### src/rtl/lsu_pkg.sv
// Shared constants, FSM encoding and decode helpers for the RV32 load/store stage.
package lsu_pkg;

    localparam logic [2:0] F3_B       = 3'b000;
    localparam logic [2:0] F3_H       = 3'b001;
    localparam logic [2:0] F3_W       = 3'b010;
    localparam logic [2:0] F3_BU      = 3'b100;
    localparam logic [2:0] F3_HU      = 3'b101;
    localparam logic [2:0] RWTYP_WORD = 3'b010;

    typedef enum logic [2:0] {
        IDLE  = 3'd0,
        READ  = 3'd1,
        CAPT  = 3'd2,
        WRITE = 3'd3,
        RESP  = 3'd4
    } lsu_state_e;

    // Anything that is not a byte or halfword op (including reserved encodings) is a word op.
    function automatic logic is_word_op(input logic [2:0] f3);
        return !(f3 == F3_B || f3 == F3_BU || f3 == F3_H || f3 == F3_HU);
    endfunction

    function automatic logic misaligned(input logic [2:0] f3, input logic [1:0] a);
        if (f3 == F3_B || f3 == F3_BU) return 1'b0;
        if (f3 == F3_H || f3 == F3_HU) return a[0];
        return a != 2'b00;
    endfunction

endpackage

### src/rtl/lsu_mem_stage_if.sv
// Request/response handshake and word-RAM bus of the load/store stage.
// req and resp both follow valid/ready: a transfer happens on the rising edge where
// valid && ready; a raised valid and its payload stay stable until that edge.
interface lsu_mem_stage_if #(
    parameter int ADDR_WIDTH = 32,
    parameter int DATA_WIDTH = 32
);
    logic                  req_valid;
    logic                  req_ready;
    logic                  req_we;
    logic [2:0]            req_funct3;
    logic [ADDR_WIDTH-1:0] req_addr;
    logic [DATA_WIDTH-1:0] req_wdata;
    logic                  resp_valid;
    logic                  resp_ready;
    logic [DATA_WIDTH-1:0] resp_rdata;
    logic                  resp_err;
    logic [2:0]            ram_rwtyp;
    logic [ADDR_WIDTH-1:0] ram_addr;
    logic [DATA_WIDTH-1:0] ram_wdata;
    logic                  ram_wren;
    logic                  ram_rden;
    logic [DATA_WIDTH-1:0] ram_q;

    modport master (
        output req_valid, req_we, req_funct3, req_addr, req_wdata, resp_ready, ram_q,
        input  req_ready, resp_valid, resp_rdata, resp_err,
               ram_rwtyp, ram_addr, ram_wdata, ram_wren, ram_rden
    );

    modport slave (
        input  req_valid, req_we, req_funct3, req_addr, req_wdata, resp_ready, ram_q,
        output req_ready, resp_valid, resp_rdata, resp_err,
               ram_rwtyp, ram_addr, ram_wdata, ram_wren, ram_rden
    );
endinterface

### src/rtl/lsu_lane_align.sv
// Combinational lane logic: load extract/extend and byte/halfword store merge into a word.
module lsu_lane_align
    import lsu_pkg::*;
(
    input  logic [2:0]  funct3_i,
    input  logic [1:0]  addr_i,
    input  logic [31:0] word_i,
    input  logic [31:0] wdata_i,
    output logic [31:0] load_o,
    output logic [31:0] store_o
);
    logic [4:0]  b_shamt;
    logic [4:0]  h_shamt;
    logic [31:0] b_shifted;
    logic [31:0] h_shifted;
    logic [31:0] b_mask;
    logic [31:0] h_mask;

    assign b_shamt   = {addr_i, 3'b000};
    assign h_shamt   = {addr_i[1], 4'b0000};
    assign b_shifted = word_i >> b_shamt;
    assign h_shifted = word_i >> h_shamt;
    assign b_mask    = 32'h0000_00FF << b_shamt;
    assign h_mask    = 32'h0000_FFFF << h_shamt;

    always_comb begin
        load_o  = word_i;
        store_o = wdata_i;
        case (funct3_i)
            F3_B: begin
                load_o  = {{24{b_shifted[7]}}, b_shifted[7:0]};
                store_o = (word_i & ~b_mask) | ({24'd0, wdata_i[7:0]} << b_shamt);
            end
            F3_BU: load_o = {24'd0, b_shifted[7:0]};
            F3_H: begin
                load_o  = {{16{h_shifted[15]}}, h_shifted[15:0]};
                store_o = (word_i & ~h_mask) | ({16'd0, wdata_i[15:0]} << h_shamt);
            end
            F3_HU: load_o = {16'd0, h_shifted[15:0]};
            default: ;
        endcase
    end
endmodule

### src/rtl/lsu_mem_stage.sv
// RV32 load/store stage: word RAM accesses, RMW for SB/SH, aligned/extended load results.
// Build option: define LSU_MISALIGN_CHECK_EN to flag misaligned requests with resp_err.
module lsu_mem_stage
    import lsu_pkg::*;
#(
    parameter int ADDR_WIDTH = 32,
    parameter int DATA_WIDTH = 32
) (
    input  logic          clk,
    input  logic          rst,
    lsu_mem_stage_if.slave bus,
    output lsu_state_e    state_o
);
    lsu_state_e            state_q;
    logic                  we_q;
    logic [2:0]            funct3_q;
    logic [ADDR_WIDTH-1:0] addr_q;
    logic [DATA_WIDTH-1:0] wdata_q;
    logic                  resp_valid_q;
    logic [DATA_WIDTH-1:0] resp_rdata_q;
    logic                  resp_err_q;
    logic                  ram_rden_q;
    logic                  ram_wren_q;
    logic [DATA_WIDTH-1:0] ram_wdata_q;
    logic                  req_misaligned;
    logic [31:0]           load_word;
    logic [31:0]           store_word;

`ifdef LSU_MISALIGN_CHECK_EN
    assign req_misaligned = misaligned(bus.req_funct3, bus.req_addr[1:0]);
`else
    assign req_misaligned = 1'b0;
`endif

    lsu_lane_align u_align (
        .funct3_i (funct3_q),
        .addr_i   (addr_q[1:0]),
        .word_i   (bus.ram_q),
        .wdata_i  (wdata_q),
        .load_o   (load_word),
        .store_o  (store_word)
    );

    always_ff @(posedge clk) begin
        if (rst) begin
            state_q      <= IDLE;
            we_q         <= 1'b0;
            funct3_q     <= 3'b000;
            addr_q       <= '0;
            wdata_q      <= '0;
            resp_valid_q <= 1'b0;
            resp_rdata_q <= '0;
            resp_err_q   <= 1'b0;
            ram_rden_q   <= 1'b0;
            ram_wren_q   <= 1'b0;
            ram_wdata_q  <= '0;
        end else begin
            // Strobes are single-cycle pulses unless a transition below raises them.
            ram_rden_q <= 1'b0;
            ram_wren_q <= 1'b0;
            case (state_q)
                IDLE: begin
                    if (bus.req_valid) begin
                        we_q         <= bus.req_we;
                        funct3_q     <= bus.req_funct3;
                        addr_q       <= bus.req_addr;
                        wdata_q      <= bus.req_wdata;
                        resp_rdata_q <= '0;
                        resp_err_q   <= 1'b0;
                        if (req_misaligned) begin
                            resp_err_q   <= 1'b1;
                            resp_valid_q <= 1'b1;
                            state_q      <= RESP;
                        end else if (bus.req_we && is_word_op(bus.req_funct3)) begin
                            ram_wdata_q <= bus.req_wdata;
                            ram_wren_q  <= 1'b1;
                            state_q     <= WRITE;
                        end else begin
                            ram_rden_q <= 1'b1;
                            state_q    <= READ;
                        end
                    end
                end
                READ: state_q <= CAPT;
                CAPT: begin
                    if (we_q) begin
                        ram_wdata_q <= store_word;
                        ram_wren_q  <= 1'b1;
                        state_q     <= WRITE;
                    end else begin
                        resp_rdata_q <= load_word;
                        resp_valid_q <= 1'b1;
                        state_q      <= RESP;
                    end
                end
                WRITE: begin
                    resp_valid_q <= 1'b1;
                    state_q      <= RESP;
                end
                RESP: begin
                    if (bus.resp_ready) begin
                        resp_valid_q <= 1'b0;
                        state_q      <= IDLE;
                    end
                end
                default: state_q <= IDLE;
            endcase
        end
    end

    assign bus.req_ready  = (state_q == IDLE);
    assign bus.resp_valid = resp_valid_q;
    assign bus.resp_rdata = resp_rdata_q;
    assign bus.resp_err   = resp_err_q;
    assign bus.ram_rwtyp  = RWTYP_WORD;
    assign bus.ram_addr   = {addr_q[ADDR_WIDTH-1:2], 2'b00};
    assign bus.ram_wdata  = ram_wdata_q;
    assign bus.ram_wren   = ram_wren_q;
    assign bus.ram_rden   = ram_rden_q;
    assign state_o        = state_q;
endmodule

### src/flat_wrapper.sv
// flat-port wrapper written by rule: the top's interface ports become plain ports
module lsu_mem_stage_flat import lsu_pkg::*;
#(
    parameter int ADDR_WIDTH = 32,
    parameter int DATA_WIDTH = 32
)
  (clk, rst, state_o, bus_req_valid, bus_req_we, bus_req_funct3, bus_req_addr, bus_req_wdata, bus_resp_ready, bus_ram_q, bus_req_ready, bus_resp_valid, bus_resp_rdata, bus_resp_err, bus_ram_rwtyp, bus_ram_addr, bus_ram_wdata, bus_ram_wren, bus_ram_rden);
  lsu_mem_stage_if #(.ADDR_WIDTH(ADDR_WIDTH), .DATA_WIDTH(DATA_WIDTH)) bus_i ();
  input  logic clk;
  input  logic rst;
  output lsu_state_e state_o;
  input wire logic [$bits(bus_i.req_valid)-1:0] bus_req_valid;
  input wire logic [$bits(bus_i.req_we)-1:0] bus_req_we;
  input wire logic [$bits(bus_i.req_funct3)-1:0] bus_req_funct3;
  input wire logic [$bits(bus_i.req_addr)-1:0] bus_req_addr;
  input wire logic [$bits(bus_i.req_wdata)-1:0] bus_req_wdata;
  input wire logic [$bits(bus_i.resp_ready)-1:0] bus_resp_ready;
  input wire logic [$bits(bus_i.ram_q)-1:0] bus_ram_q;
  output wire logic [$bits(bus_i.req_ready)-1:0] bus_req_ready;
  output wire logic [$bits(bus_i.resp_valid)-1:0] bus_resp_valid;
  output wire logic [$bits(bus_i.resp_rdata)-1:0] bus_resp_rdata;
  output wire logic [$bits(bus_i.resp_err)-1:0] bus_resp_err;
  output wire logic [$bits(bus_i.ram_rwtyp)-1:0] bus_ram_rwtyp;
  output wire logic [$bits(bus_i.ram_addr)-1:0] bus_ram_addr;
  output wire logic [$bits(bus_i.ram_wdata)-1:0] bus_ram_wdata;
  output wire logic [$bits(bus_i.ram_wren)-1:0] bus_ram_wren;
  output wire logic [$bits(bus_i.ram_rden)-1:0] bus_ram_rden;
  assign bus_i.req_valid = bus_req_valid;
  assign bus_i.req_we = bus_req_we;
  assign bus_i.req_funct3 = bus_req_funct3;
  assign bus_i.req_addr = bus_req_addr;
  assign bus_i.req_wdata = bus_req_wdata;
  assign bus_i.resp_ready = bus_resp_ready;
  assign bus_i.ram_q = bus_ram_q;
  assign bus_req_ready = bus_i.req_ready;
  assign bus_resp_valid = bus_i.resp_valid;
  assign bus_resp_rdata = bus_i.resp_rdata;
  assign bus_resp_err = bus_i.resp_err;
  assign bus_ram_rwtyp = bus_i.ram_rwtyp;
  assign bus_ram_addr = bus_i.ram_addr;
  assign bus_ram_wdata = bus_i.ram_wdata;
  assign bus_ram_wren = bus_i.ram_wren;
  assign bus_ram_rden = bus_i.ram_rden;
  lsu_mem_stage #(.ADDR_WIDTH(ADDR_WIDTH), .DATA_WIDTH(DATA_WIDTH)) u_core (.clk(clk), .rst(rst), .bus(bus_i), .state_o(state_o));
endmodule
### config.mk
export PLATFORM = ihp-sg13g2
export DESIGN_NAME = lsu_mem_stage_flat
export DESIGN_NICKNAME = d
export VERILOG_FILES = /design/src/rtl/lsu_pkg.sv /design/src/rtl/lsu_mem_stage_if.sv /design/src/rtl/lsu_lane_align.sv /design/src/rtl/lsu_mem_stage.sv /design/src/flat_wrapper.sv
export SDC_FILE = /design/constraint.sdc
export NUM_CORES = 1
export LEC_CHECK = 0
export ABC_CLOCK_PERIOD_IN_PS = 1450
export BUFFER_PORTS_ARGS = -buffer_cell sg13g2_buf_1
export CAP_MARGIN = 25
export CORE_MARGIN = 35
export CORE_UTILIZATION = 53
export CTS_CLUSTER_DIAMETER = 30
export DETAILED_ROUTE_END_ITERATION = 8
export PLACE_DENSITY = 0.85
export SYNTH_ARGS = -nofsm -noshare
export SYNTH_HDL_FRONTEND = slang
export SYNTH_HIERARCHICAL = 1
export SYNTH_SLANG_ARGS = --single-unit
export TNS_END_PERCENT = 10
### constraint.sdc
create_clock -name clk -period 1.45 [get_ports clk]
set_input_delay 0.29 -clock clk [delete_from_list [all_inputs] [get_ports clk]]
set_output_delay 0.29 -clock clk [all_outputs]
set_load 0.02 [all_outputs]
### ihp-sg13g2_excerpts/config.mk
# Excerpt of ihp-sg13g2/config.mk
# A value set with ?= is a default, which the design's own settings replace.
export DONT_USE_CELLS += \
sg13g2_lgcp_1 \
sg13g2_sighold \
sg13g2_slgcp_1 \
sg13g2_dfrbp_2
export CORE_MARGIN ?= 17.5
export PLACE_DENSITY ?= 0.65
export MIN_ROUTING_LAYER    ?= Metal2
export MAX_ROUTING_LAYER    ?= Metal5
### ihp-sg13g2_excerpts/tech.lef
# Excerpt of ihp-sg13g2/lef/sg13g2_tech.lef
LAYER Metal2
  TYPE ROUTING ;
  DIRECTION VERTICAL ;
  PITCH 0.48 ;
  WIDTH 0.20 ;
END Metal2
LAYER Metal3
  TYPE ROUTING ;
  DIRECTION HORIZONTAL ;
  PITCH 0.42 ;
  WIDTH 0.20 ;
END Metal3
LAYER Metal4
  TYPE ROUTING ;
  DIRECTION VERTICAL ;
  PITCH 0.48 ;
  WIDTH 0.20 ;
END Metal4
LAYER Metal5
  TYPE ROUTING ;
  DIRECTION HORIZONTAL ;
  PITCH 0.42 ;
  WIDTH 0.20 ;
END Metal5
# Excerpt of ihp-sg13g2/lef/sg13g2_stdcell.lef
SITE CoreSite
  CLASS CORE ;
  SIZE 0.48 BY 3.78 ;
END CoreSite
### ihp-sg13g2_excerpts/setRC.tcl
# Excerpt of ihp-sg13g2/setRC.tcl
# kohm/um and pF/um, for estimates until the routed wires are extracted.
set_layer_rc -layer Metal2 -resistance 2.53519E-03 -capacitance 1.69121E-04
set_layer_rc -layer Metal3 -resistance 1.54329E-03 -capacitance 1.82832E-04
set_layer_rc -layer Metal4 -resistance 6.31424E-04 -capacitance 1.66454E-04
set_layer_rc -layer Metal5 -resistance 6.84051E-04 -capacitance 8.57431E-05
set_wire_rc -signal -resistance 2.07259E-03 -capacitance 1.73072E-04
set_wire_rc -clock -resistance 2.48603E-03 -capacitance 1.44812E-04
### ihp-sg13g2_excerpts/cells.lib
/* An excerpt, not the whole library; the values are those that the flow read. Cells: for some kinds
   of gate, the type with the most total area after synthesis of the first run. Some cells of the
   worst setup path after layout of the first run are included. Some of that path's arcs have their
   delay table, in full. Where several tables fit an arc's edges, the slowest sets its delay; tables
   that set no delay on this path are left out. Other cells, attributes and tables are omitted. */
/* ihp-sg13g2/lib/sg13g2_stdcell_typ_1p20V_25C.lib */
library (sg13g2_stdcell_typ_1p20V_25C) {
  delay_model : table_lookup;
  capacitive_load_unit (1,pf);
  leakage_power_unit : "1pW";
  time_unit : "1ns";
  voltage_unit : "1V";
  input_threshold_pct_fall : 50;
  input_threshold_pct_rise : 50;
  nom_temperature : 25;
  nom_voltage : 1.2;
  output_threshold_pct_fall : 50;
  output_threshold_pct_rise : 50;
  slew_lower_threshold_pct_fall : 20;
  slew_lower_threshold_pct_rise : 20;
  slew_upper_threshold_pct_fall : 80;
  slew_upper_threshold_pct_rise : 80;
  operating_conditions (sg13g2_stdcell_typ_1p20V_25C) {
    process : 1;
    temperature : 25;
    voltage : 1.2;
  }
  lu_table_template (TIMING_DELAY_7x7ds1) {
    variable_1 : input_net_transition;
    variable_2 : total_output_net_capacitance;
  }
  cell (sg13g2_a21oi_1) {
    area : 9.072;
    cell_leakage_power : 114.477;
    pin (Y) {
      direction : "output";
      function : "!((A1*A2)+B1)";
    }
    pin (A1) {
      direction : "input";
      capacitance : 0.00301392;
    }
    pin (A2) {
      direction : "input";
      capacitance : 0.00304949;
    }
    pin (B1) {
      direction : "input";
      capacitance : 0.00287829;
    }
  }
  cell (sg13g2_a22oi_1) {
    area : 10.8486;
    pin (Y) {
      direction : "output";
      function : "!((A1*A2)+(B1*B2))";
      timing () {
        related_pin : "B1";
        timing_sense : negative_unate;
        timing_type : combinational;
        when : "(A1 * !A2)";
        cell_fall (TIMING_DELAY_7x7ds1) {
          index_1 ("0.0186, 0.0966, 0.174, 0.3294, 0.6408, 1.263, 2.5074");
          index_2 ("0.001, 0.0234, 0.039, 0.0648, 0.108, 0.18, 0.3");
          values ( \
            "0.0392895, 0.132523, 0.196442, 0.30198, 0.478713, 0.772767, 1.26256", \
            "0.0650739, 0.169775, 0.234439, 0.340291, 0.517098, 0.811561, 1.30114", \
            "0.0807496, 0.201356, 0.269038, 0.376183, 0.553323, 0.847641, 1.33809", \
            "0.101953, 0.253105, 0.329126, 0.443632, 0.624518, 0.919581, 1.40981", \
            "0.129183, 0.333669, 0.427206, 0.559187, 0.756708, 1.06264, 1.55541", \
            "0.164868, 0.452975, 0.575339, 0.742205, 0.976654, 1.3183, 1.8381", \
            "0.213162, 0.613124, 0.787726, 1.0131, 1.31454, 1.73101, 2.32556" \
          );
        }
      }
    }
    pin (A1) {
      direction : "input";
      capacitance : 0.00310361;
    }
    pin (A2) {
      direction : "input";
      capacitance : 0.00309569;
    }
    pin (B1) {
      direction : "input";
      capacitance : 0.00303787;
    }
    pin (B2) {
      direction : "input";
      capacitance : 0.00301539;
    }
  }
  cell (sg13g2_dfrbpq_1) {
    area : 48.9888;
    cell_leakage_power : 510.516;
    pin (Q) {
      direction : "output";
      function : "IQ";
    }
    pin (CLK) {
      direction : "input";
      capacitance : 0.00276968;
    }
    pin (D) {
      direction : "input";
      capacitance : 0.00141962;
    }
    pin (RESET_B) {
      direction : "input";
      capacitance : 0.00508666;
    }
    ff (IQ,IQN) {
      clear : "RESET_B'";
      clocked_on : "CLK";
      next_state : "D";
    }
  }
  cell (sg13g2_nand2_1) {
    area : 7.2576;
    cell_leakage_power : 81.2456;
    pin (Y) {
      direction : "output";
      function : "!(A*B)";
    }
    pin (A) {
      direction : "input";
      capacitance : 0.00288593;
    }
    pin (B) {
      direction : "input";
      capacitance : 0.00297812;
    }
  }
  cell (sg13g2_nor2_2) {
    area : 10.8864;
    pin (Y) {
      direction : "output";
      function : "!(A+B)";
      timing () {
        related_pin : "A";
        timing_sense : negative_unate;
        timing_type : combinational;
        cell_rise (TIMING_DELAY_7x7ds1) {
          index_1 ("0.0186, 0.0966, 0.174, 0.3294, 0.6408, 1.263, 2.5074");
          index_2 ("0.001, 0.0234, 0.039, 0.0648, 0.108, 0.18, 0.3");
          values ( \
            "0.0393946, 0.106203, 0.15156, 0.226241, 0.351065, 0.55913, 0.905332", \
            "0.0627281, 0.136898, 0.183051, 0.258155, 0.383367, 0.591488, 0.938075", \
            "0.0745904, 0.16073, 0.209575, 0.286174, 0.411712, 0.620061, 0.966714", \
            "0.0886413, 0.198483, 0.254663, 0.338018, 0.468399, 0.678387, 1.02547", \
            "0.103554, 0.253653, 0.325128, 0.424193, 0.570256, 0.792368, 1.14477", \
            "0.12346, 0.326083, 0.422011, 0.551189, 0.728166, 0.984079, 1.36435", \
            "0.151259, 0.4223, 0.551574, 0.725507, 0.961217, 1.27751, 1.72753" \
          );
        }
      }
    }
    pin (A) {
      direction : "input";
      capacitance : 0.00580332;
    }
    pin (B) {
      direction : "input";
      capacitance : 0.00560432;
    }
  }
  cell (sg13g2_o21ai_1) {
    area : 9.072;
    cell_leakage_power : 126.64;
    pin (Y) {
      direction : "output";
      function : "!((A1+A2)*B1)";
    }
    pin (A1) {
      direction : "input";
      capacitance : 0.00337155;
    }
    pin (A2) {
      direction : "input";
      capacitance : 0.0033406;
    }
    pin (B1) {
      direction : "input";
      capacitance : 0.00320963;
    }
  }
}
# ---- Cells and area after synthesis of the first run, for the excerpt's cell types
# cell count total_area_um2
set synth_cells_by_type {}
lappend synth_cells_by_type {dfrbpq_1 138 6760.5}
lappend synth_cells_by_type {nand2_1 216 1567.6}
lappend synth_cells_by_type {a21oi_1 103 934.4}
lappend synth_cells_by_type {o21ai_1 75 680.4}
lappend synth_cells_by_type {a22oi_1 39 423.1}
lappend synth_cells_by_type {nor2_2 4 43.5}
lappend synth_cells_by_type {{types not in the excerpt (26)} 377 3955.4}
lappend synth_cells_by_type {{all cells} 952 14364.9}

# ---- Worst setup path after layout of the first run, arc by arc
# Extracted parasitics: loads include the wires, and delays are computed at the effective capacitance, not at the whole load.
dict set report layout_path_start {
  path_type {reg2reg}
  launch_clock_arrival_ns 0.3832
}
# cell pins edge_in_out input_wire_delay_ns input_transition_ns fanout load_cap_pF cell_delay_ns t_out_ns
set layout_path_arcs {}
lappend layout_path_arcs {dfrbpq_2 {CLK -> Q} {rise -> rise} 0.0000 0.0269 5 0.0261 0.2107 0.5939}
lappend layout_path_arcs {buf_4 {A -> X} {rise -> rise} 0.0002 0.0644 8 0.0400 0.1273 0.7214}
lappend layout_path_arcs {buf_2 {A -> X} {rise -> rise} 0.0003 0.0558 5 0.0227 0.1074 0.8291}
lappend layout_path_arcs {nand2_1 {A -> Y} {rise -> fall} 0.0001 0.0568 2 0.0122 0.0929 0.9220}
lappend layout_path_arcs {nor2_2 {A -> Y} {fall -> rise} 0.0001 0.0889 7 0.0311 0.1562 1.0783}
lappend layout_path_arcs {buf_1 {A -> X} {rise -> rise} 0.0006 0.1432 2 0.0094 0.1203 1.1993}
lappend layout_path_arcs {a22oi_1 {B1 -> Y} {rise -> fall} 0.0001 0.0499 1 0.0042 0.0638 1.2631}
lappend layout_path_arcs {nand2_1 {B -> Y} {fall -> rise} 0.0000 0.0711 1 0.0081 0.0676 1.3308}
lappend layout_path_arcs {nand3b_1 {A_N -> Y} {rise -> rise} 0.0001 0.0533 1 0.0044 0.0795 1.4104}
lappend layout_path_arcs {o21ai_1 {B1 -> Y} {rise -> fall} 0.0000 0.0567 1 0.0058 0.0631 1.4735}
lappend layout_path_arcs {a221oi_1 {A2 -> Y} {fall -> rise} 0.0001 0.0563 1 0.0034 0.1549 1.6284}
dict set report layout_capture {
  t_arrival_ns 1.6284
  required_time_ns 1.6836
  setup_slack_ns 0.0552
}

==> impl_metrics.py, run 1 <==
metrics = {
    "floorplan": {
        "core-area_mm2": 0.0261,
        "start_util_pct": 55.1,
        "dieArea_mm2": 0.0551,
        "dieWidth_um": 235,
        "rows": 42,
        "tap-cell-count": 0,
        "ios": 211,
        "die_y_um": 235,
    },
    "layout": {
        "fin_nets": 1490,
        "num-fill-cells": 1241,
        "syn_to_final_growth_pct": 28.3,
        "fin_util_pct": 70.7,
        "antennaDiodeCount": 0,
        "drive_gt1_share_pct": 7.60,
    },
    "cts": {
        "htreeDepth": 5,
        "cts_root_buf": "buf_8",
        "numCtsBuffers": 49,
        "cts_tree": "done",
        "clockBufferDepth": 3,
        "cts_hold_buf": 0,
        "cts.clk_slew.worst_paths_ps": 30,
        "clk_latency_ps": 380,
        "clock-sinks": 138,
    },
    "yosys": {
        "yosysSeqAreaShare_pct": 47.1,
        "synthMuxAreaShare_pct": 0.897,
        "syn_avg_cell_area_um2": 15.1,
        "synth-main-ff-cell": "dfrbpq_1",
        "yosysWarnings": 5,
        "synthTopCellsByArea": "dfrbpq_1, nand2_1, a21oi_1, o21ai_1, a221oi_1",
        "yosys.area_share.simple_pct": 21.9,
        "synth_cell_type_count": 32,
        "synth_compound_area_share_pct": 19.1,
        "yosysMostFrequentCell": "nand2_1",
        "netlist_area_mm2": 0.0144,
        "synth_comb_area_leader": "simple AND/OR/NAND/NOR gates",
        "synth_top_area_share_pct": 47.1,
        "synthTopCellsByCount": "nand2_1, dfrbpq_1, a21oi_1",
        "synth-xor-area-share_pct": 0,
        "ys_seq_elements": 138,
        "synth_top_cell_by_area": "dfrbpq_1",
        "syn-instance-count": 952,
    },
    "setup_path": {
        "reg2reg_from": "u_core/addr_q[1]",
        "cp_data_required_time_ps": 1680,
        "timing.reg2reg.setup_slack_ps": 60,
        "critical_path_class": "flop to flop",
        "crit_top_cell": "nand2_1",
        "crit_path_end_kind": "flop",
        "start_kind": "flop",
        "arrival_ps": 1630,
        "worstReg2RegEnd": "u_core/bus.ram_wdata[25]",
        "cp_slowest_stage_delay_ps": 210,
        "cp_max_fo": 8,
        "cp_cell_sequence": "buf_4 > buf_2 > nand2_1 > nor2_2 > buf_1 > a22oi_1 > nand2_1 > nand3b_1 > o21ai_1 > a221oi_1",
        "ff2ff_path_depth": 10,
        "cp_slowest_cell": "dfrbpq_2",
    },
    "sta": {
        "finalClockSkew_ps": 27.8,
        "setup_violations": 0,
        "drv_fanout": 1,
        "max-slew-margin-rel_pct": 84.5,
        "fmax_mhz": 717,
        "worst_pin_slew_ps": 388,
        "hold_violations": 0,
        "fin_setup_tns_ps": 0,
        "final.min_clock_period_ps": 1390,
        "drv_slew": 0,
        "rsz0062_at_grt": "yes",
        "timing.final.crit_share_pct": 96.2,
    },
    "power": {
        "clkPwrFrac_pct": 38.2,
        "p_seq_share_pct": 46.3,
        "p_comb_share_pct": 15.5,
        "vdd_drop_max_mv": 23.9,
        "power.density_mw_per_mm2": 667,
        "internal-power_uw": 9520,
        "p_leak_uw": 0.587,
        "power.switching_uw": 2770,
        "switching_share_pct": 22.5,
    },
    "routing": {
        "drtAntennaViolNets": 0,
        "vias_per_cell": 5.94,
        "drt_iter0_drc": 715,
        "wl_metal3_um": 18700,
        "route.metal4.wl_um": 2560,
        "routed_wl_um": 41400,
        "firstDrtPassIters": 4,
        "wl_per_cell_um": 29.7,
        "wl_metal2_um": 20200,
        "post-route-drc-count": 0,
        "vias": 8274,
    },
    "global_route": {
        "antenna_found_initial": 0,
        "gr-usage-all-layers_pct": 9.65,
        "grt_max_degree": 17,
        "grt_pass1_wl_um": 59900,
        "grt_pass1_vias": 7994,
        "grt-ovfl-total": 0,
    },
    "hold_path": {
        "hp-class": "primary input to flop",
        "holdPathEnd": "u_core/addr_q[22]",
        "hold-path-cell-count": 3,
        "min_from": "bus_req_addr[22]",
    },
    "flow_run": {
        "maxCapViolations": 0,
    },
    "status": {
        "violations": "fanout limit",
        "status": "finished with violations",
    },
    "placement": {
        "place_congestion": 0.583,
        "portBuffers": 204,
        "dp_hpwl_um": 33500,
    },
}
[sequential cells by signal, indices dropped and copies added, names as in the netlist]
signal,flops
u_core/addr_q,32
u_core/bus.ram_wdata,32
u_core/bus.resp_rdata,32
u_core/wdata_q,32
u_core/funct3_q,3
u_core/state_o,3
u_core/bus.ram_rden,1
u_core/bus.ram_wren,1
u_core/bus.resp_valid,1
u_core/we_q,1
[how the worst max path moves through the flow]
stage	endpoint	slack (ps)	from
floorplan	u_core/bus.ram_wdata[14]	240	u_core/funct3_q[1]
global placement	u_core/bus.resp_rdata[27]	100	bus_ram_q[15]
detailed placement	u_core/bus.resp_rdata[27]	30	bus_ram_q[15]
CTS	u_core/bus.ram_wdata[27]	3	u_core/addr_q[1]
global route	u_core/bus.ram_wdata[28]	-40	u_core/addr_q[1]
finish	u_core/bus.ram_wdata[25]	60	u_core/addr_q[1]
[stage by stage]
stage	instances	worst slack (ps)	hold WS [ps]	total power [uW]	cell area, um^2
after floorplan	1094	237	276	7050	15400
after global placement	1316	104	278	7460	16700
after detailed placement	1317	31.7	286	7520	16700
after CTS	1376	3.10	58.8	12200	18200
after global routing	1394	-39.6	25.7	12700	18400
final	1394	55.2	78.4	12300	18400
[cell usage in the layout (no fill, tap or decap), types with 2 or more instances in the layout]
master / Yosys / layout
buf_16: 4 / 16
dfrbpq_2: 0 / 2
nor3_1: 9 / 9
buf_8: 13 / 39
nor2_2: 4 / 4
buf_1: 69 / 322
nand2_1: 216 / 216
mux2_1: 5 / 5
a22oi_1: 39 / 39
o21ai_1: 75 / 75
nand2b_1: 10 / 10
inv_1: 38 / 48
nor2_1: 42 / 42
nand3_1: 40 / 40
and2_1: 8 / 8
nand2b_2: 2 / 2
a21oi_1: 103 / 103
dfrbpq_1: 138 / 136
buf_4: 8 / 6
tielo: 1 / 5
a21oi_2: 3 / 3
a221oi_1: 44 / 44
tiehi: 1 / 139
a21o_1: 2 / 2
or2_1: 5 / 4
nor2b_1: 4 / 4
nor3_2: 2 / 2
buf_2: 28 / 29
nand3b_1: 35 / 35
[cell type report]
| type | instances | area (um^2) | share of cell area (%) |
|---|---|---|---|
| sequential | 138 | 6760 | 36.7 |
| multi-input combinational | 652 | 6030 | 32.7 |
| timing repair buffer | 363 | 2830 | 15.3 |
| clock buffer | 49 | 1500 | 8.16 |
| tie | 144 | 1050 | 5.67 |
| inverter | 38 | 207 | 1.12 |
| clock inverter | 10 | 54.4 | 0.295 |
[power groups by stage]
stage | Sequential (uW) | Combinational, uW | Clock [uW]
floorplan | 5730 | 1320 | 0
finish | 5690 | 1910 | 4690
detailed placement | 5730 | 1790 | 0
global route | 5710 | 2080 | 4930
global placement | 5720 | 1740 | 0
CTS | 5690 | 1820 | 4720
[cell families (layout without fill, tap and decap cells)]
kind of cell,after synthesis,count (layout)
AO/OA/AOI/OAI,266,266
flip-flops,138,138
AND/OR/NAND/NOR,380,380
other,2,144
multiplexers,6,6
buffers and inverters,160,460
[worst max-delay path: cells and delay by family (launching register included)]
kind                   cells  cell delay, ps
AOI/OAI and AO/OA          3             270
buffers and inverters      3             360
DFF                        1             210
and+or+nand+nor            4             400
[metal layers]
layer | up-vias | share of wire, % | global-route usage [%]
Metal1 | 4085 | - | -
Metal2 | 3779 | 49 | 23.5
Metal3 | 406 | 45 | 15.5
Metal4 | 4 | 6.2 | 0.451
Metal5 | - | 0.070 | 0
[timing repair]
action	in CTS	in global routing
endpoints found under the hold margin	0	0
resized for setup	0	16
endpoints found under the setup margin	0	39
setup buffers	0	18
(Power assumes the default switching activity.)
==> run 2: changes to the inputs <==
Settings changed: ABC_AREA from default to 1, CORE_MARGIN 35 to 30, PLACE_DENSITY 0.85 to 0.84.
==> impl_metrics.py, run 2 <==
metrics = {
    "setup_path": {
        "cp_cell_sequence": "nand2_1 > buf_1 > nor3_2 > buf_1 > nand2_1 > nand3_1 > nor2b_1 > a21oi_1 > nand2_1 > nor2b_1",
        "timing.reg2reg.setup_slack_ps": 70,
        "arrival_ps": 1630,
        "critical_path_cell_count": 10,
        "cp_data_required_time_ps": 1700,
        "crit_top_cell": "nand2_1",
        "worst-path-buf-inv": 2,
        "crit_path_end_kind": "flop",
        "reg2reg_from": "u_core/addr_q[1]",
        "worstReg2RegEnd": "u_core/bus.ram_wdata[30]",
        "endpoint": "u_core/bus.ram_wdata[30]",
        "cp_max_fo": 7,
        "cp-startpoint": "u_core/addr_q[1]",
        "critical_path_class": "flop to flop",
        "cp_slowest_stage_delay_ps": 260,
        "start_kind": "flop",
        "ff2ff_path_depth": 10,
        "cp_slowest_cell": "dfrbpq_1",
        "crit_family": "simple AND/OR/NAND/NOR gates",
    },
    "yosys": {
        "synthTopCellsByArea": "dfrbpq_1, nand2_1, a21oi_1, o21ai_1, nor2b_1",
        "synthTopCellsByCount": "nand2_1, dfrbpq_1, inv_1",
        "synth_top_cell_by_area": "dfrbpq_1",
        "netlist_area_mm2": 0.0150,
        "synth-main-ff-cell": "dfrbpq_1",
        "yosysMostFrequentCell": "nand2_1",
        "yosysSeqAreaShare_pct": 45.0,
        "synth_cell_type_count": 22,
        "syn-instance-count": 1151,
        "yosysWarnings": 5,
        "syn_avg_cell_area_um2": 13.0,
        "synth_top_area_share_pct": 45.0,
        "ys_seq_elements": 138,
    },
    "sta": {
        "hold_violations": 0,
        "worst_pin_slew_ps": 301,
        "finalClockSkew_ps": 5.96,
        "fin_setup_tns_ps": 0,
        "timing.final.crit_share_pct": 95.3,
        "fin_ws_ps": 68.8,
        "drv_slew": 0,
        "max-slew-margin-rel_pct": 88.0,
        "whs_ps": 123,
        "setup_violations": 0,
        "drv_fanout": 1,
        "final.min_clock_period_ps": 1380,
        "fmax_mhz": 724,
        "rsz0062_at_grt": "yes",
    },
    "placement": {
        "pre_cts_slack_ps": 89.7,
        "dp_hpwl_um": 32600,
        "portBuffers": 204,
        "place_congestion": 0.593,
        "dpl.cell_count": 1520,
    },
    "routing": {
        "post-route-drc-count": 0,
        "firstDrtPassIters": 6,
        "drtAntennaViolNets": 0,
        "routed_wl_um": 39600,
        "vias_per_cell": 5.49,
        "wl_per_cell_um": 25.1,
        "route.metal4.wl_um": 2160,
        "vias": 8676,
        "drt_iter0_drc": 665,
        "wl_metal3_um": 17500,
        "wl_metal2_um": 19900,
    },
    "global_route": {
        "gr-usage-all-layers_pct": 9.97,
        "grt_pass1_wl_um": 58700,
        "grt-ovfl-total": 0,
        "antenna_found_initial": 0,
        "grt_max_degree": 17,
        "grt_pass1_vias": 8495,
    },
    "floorplan": {
        "dieWidth_um": 228,
        "rows": 44,
        "dieArea_mm2": 0.0521,
        "tap-cell-count": 0,
        "start_util_pct": 53.7,
        "core-area_mm2": 0.0279,
        "die_y_um": 228,
        "ios": 211,
    },
    "status": {
        "violations": "fanout limit",
        "status": "finished with violations",
    },
    "cts": {
        "clk_latency_ps": 370,
        "cts_tree": "done",
        "cts_root_buf": "buf_8",
        "clockBufferDepth": 3,
        "clock-sinks": 138,
        "htreeDepth": 5,
        "numCtsBuffers": 49,
        "cts.clk_slew.worst_paths_ps": 30,
        "cts_hold_buf": 0,
    },
    "power": {
        "p_leak_uw": 0.664,
        "vdd_drop_max_mv": 13.5,
        "p_seq_share_pct": 45.1,
        "clkPwrFrac_pct": 33.7,
        "power.switching_uw": 3550,
        "p_comb_share_pct": 21.2,
        "power.density_mw_per_mm2": 725,
        "internal-power_uw": 10300,
        "switching_share_pct": 25.6,
    },
    "layout": {
        "layout_commonest_cell": "buf_1",
        "mostFrequentLayoutCells": "buf_1, nand2_1, tiehi",
        "final_cells": 1579,
        "syn_to_final_growth_pct": 27.3,
        "fin_nets": 1675,
        "drive_gt1_share_pct": 6.33,
        "antennaDiodeCount": 0,
    },
    "flow_run": {
        "maxCapViolations": 0,
    },
    "hold_path": {
        "hp-class": "primary input to flop",
    },
}
## run 2: cell count changes after synthesis, sizes merged, moves of 9 or more
cell,previous run,this run
nor3,11,21
a221oi,44,0
nand3,40,74
inv,38,129
nor2,46,84
buf,122,109
o21ai,75,91
nor2b,5,78
a21oi,106,115
a22oi,39,19
nand3b,35,0
nand2,216,273
## run 2: metrics by stage
stage	total power [uW]	util (%)	instance area (um^2)
2_1_floorplan	8290	-	16000
3_3_place_gp	9070	62.7	17500
3_5_place_dp	9160	62.7	17500
4_1_cts	13900	68.3	19100
5_1_grt	14500	68.4	19100
6_report	13900	68.4	19100
## run 2: power groups by stage
stage | combinational [uW] | clock, uW | sequential, uW
2_1_floorplan | 1920 | 0 | 6370
3_3_place_gp | 2800 | 0 | 6270
3_5_place_dp | 2870 | 0 | 6290
4_1_cts | 2910 | 4710 | 6250
5_1_grt | 3250 | 4900 | 6300
6_report | 2930 | 4680 | 6250
## run 2: worst min-delay path by stage
stage / from / slack (ps) / cells after the start / end
2_1_floorplan: u_core/addr_q[10] / 260 / 2 / u_core/addr_q[10]
3_3_place_gp: u_core/addr_q[28] / 270 / 2 / u_core/addr_q[28]
3_5_place_dp: u_core/addr_q[29] / 280 / 2 / u_core/addr_q[29]
4_1_cts: bus_req_addr[7] / 90 / 3 / u_core/addr_q[7]
5_1_grt: bus_req_addr[2] / 90 / 3 / u_core/addr_q[2]
6_report: bus_req_addr[13] / 120 / 3 / u_core/addr_q[13]
## run 2: timing repair
item                                    in CTS  in global routing
setup buffers                                0                  0
endpoints found under the setup margin       0                 23
resized for setup                            0                  9
## run 2: cell families after synthesis
kind of cell    count (synthesis)  synth area share [%]
simple gates                  548                  29.3
buf+inv                       238                  11.7
compound gates                225                  13.8
flops                         138                  45.0
other cells                     2                0.0967
## run 2: layout make-up
class | instances | area (um^2)
timing repair buffer | 336 | 2550
tie | 144 | 1050
multi-input combinational | 773 | 6480
sequential | 138 | 6760
clock inverter | 10 | 54.4
fill | 1424 | 8830
inverter | 129 | 708
clock buffer | 49 | 1500
## run 2: tightest hold or removal path, delay by kind of cell
family | cells | cell delay [ps]
AOI/OAI and AO/OA | 2 | 110
buffers and inverters | 1 | 50
## run 2: per-layer routing
metal | vias to the layer above | share of wire [%] | track usage (%)
Metal5 | - | 0.038 | 0
Metal4 | 6 | 5.5 | 0.346
Metal3 | 359 | 44 | 15.9
Metal2 | 3880 | 50 | 24.6
Metal1 | 4431 | - | -
==> run 3: changes to the inputs <==
Settings changed: BUFFER_PORTS_ARGS -buffer_cell sg13g2_buf_1 to default, DONT_BUFFER_PORTS from default to 1, PLACE_DENSITY 0.84 to 0.76.
==> impl_metrics.py, run 3 (synthesized netlist as in run 2, its figures left out) <==
metrics = {
    "setup_path": {
        "arrival_ps": 1620,
        "cp_slowest_cell": "dfrbpq_1",
        "cp_max_fo": 8,
        "cp_slowest_stage_delay_ps": 230,
        "critical_path_class": "flop to flop",
        "cp_cell_sequence": "inv_1 > nand2_1 > nand2_2 > nand2_2 > buf_1 > nand2_1 > nand3_1 > nor2b_1 > a21oi_1 > nand2_1 > nor2b_1",
        "crit_top_cell": "nand2_1",
        "cp_data_required_time_ps": 1690,
        "start_kind": "flop",
        "crit_family": "simple AND/OR/NAND/NOR gates",
        "worst-path-buf-inv": 2,
        "crit_path_end_kind": "flop",
    },
    "routing": {
        "post-route-drc-count": 0,
        "wl_per_cell_um": 27.7,
        "drtAntennaViolNets": 0,
        "vias": 7863,
        "vias_per_cell": 5.71,
        "routed_wl_um": 38200,
        "firstDrtPassIters": 5,
        "drt_iter0_drc": 441,
    },
    "layout": {
        "fin_nets": 1474,
        "layout_commonest_cell": "nand2_1",
        "mostFrequentLayoutCells": "nand2_1, tiehi, dfrbpq_1",
        "antennaDiodeCount": 0,
        "final_cell_area_mm2": 0.0176,
        "syn_to_final_growth_pct": 17.5,
        "drive_gt1_share_pct": 6.97,
    },
    "cts": {
        "cts_root_buf": "buf_8",
        "numCtsBuffers": 49,
        "clock-sinks": 138,
        "clk_latency_ps": 370,
        "htreeDepth": 5,
        "clockBufferDepth": 3,
        "cts_tree": "done",
        "cts.clk_slew.worst_paths_ps": 30,
    },
    "status": {
        "status": "finished with violations",
        "violations": "fanout limit",
    },
    "sta": {
        "fin_setup_tns_ps": 0,
        "worst_pin_slew_ps": 257,
        "drv_slew": 0,
        "fin_ws_ps": 76.0,
        "hold_violations": 0,
        "final.min_clock_period_ps": 1370,
        "whs_ps": 57.1,
        "fmax_mhz": 728,
        "max-slew-margin-rel_pct": 89.7,
        "timing.final.crit_share_pct": 94.8,
        "setup_violations": 0,
        "drv_fanout": 1,
        "finalClockSkew_ps": 12.8,
    },
    "global_route": {
        "grt_pass1_vias": 7613,
        "grt-ovfl-total": 0,
        "grt_pass1_wl_um": 55700,
        "antenna_found_initial": 0,
        "gr-usage-all-layers_pct": 9.68,
        "grt_max_degree": 17,
    },
    "power": {
        "power.density_mw_per_mm2": 770,
        "p_leak_uw": 0.727,
        "vdd_drop_max_mv": 25.4,
    },
    "flow_run": {
        "maxCapViolations": 0,
    },
    "floorplan": {
        "dieArea_mm2": 0.0521,
        "rows": 44,
        "ios": 211,
        "die_y_um": 228,
        "tap-cell-count": 0,
        "core-area_mm2": 0.0279,
        "dieWidth_um": 228,
        "start_util_pct": 53.7,
    },
    "placement": {
        "place_congestion": 0.578,
        "portBuffers": 0,
        "dp_hpwl_um": 31700,
        "pre_cts_slack_ps": 91.4,
        "place_area_mm2": 0.0160,
    },
    "hold_path": {
        "hp-class": "primary input to flop",
    },
}
[run 3: power by group]
part           internal, uW  switching (uW)
logic                   909            1410
registers              5990             601
clock network          3290            1390
[run 3: per-layer routing]
metal	wire (um)	share of wire, %	vias to the layer above	GRT usage, %
Metal1	-	-	4029	-
Metal5	11	0.029	-	0
Metal4	1770	4.6	4	0.110
Metal2	18500	48	3549	23.0
Metal3	17900	47	281	16.2
[run 3: metrics by stage]
stage,util [%],std cells,power [uW]
final,63.2,1378,13600
after global routing,63.2,1378,14200
after CTS,63.0,1374,13600
after detailed placement,57.3,1314,8910
after global placement,57.3,1313,8860
after floorplan,-,1293,8290
[run 3: area by class of cell]
type,count,area [um^2]
timing repair buffer,135,1090
multi-input combinational,773,6480
clock buffer,49,1500
sequential,138,6760
clock inverter,10,54.4
inverter,129,708
fill,1542,10300
tie,144,1050
[run 3: final timing paths]
check | cells past startpoint | endpoint | slack, ps | start
max | 11 | u_core/bus.ram_wdata[14] | 80 | u_core/funct3_q[1]
min | 2 | u_core/wdata_q[31] | 60 | bus_req_wdata[31]
min reg2reg | 2 | u_core/wdata_q[22] | 290 | u_core/wdata_q[22]
max reg2reg | 11 | u_core/bus.ram_wdata[14] | 80 | u_core/funct3_q[1]
[run 3: repair_timing]
item                                    4_1_cts  5_1_grt
setup buffers                                 0        4
gates resized for setup                       0        8
endpoints found under the setup margin        0       35
hold buffers                                  1        0
hold endpoints to repair                      5        0
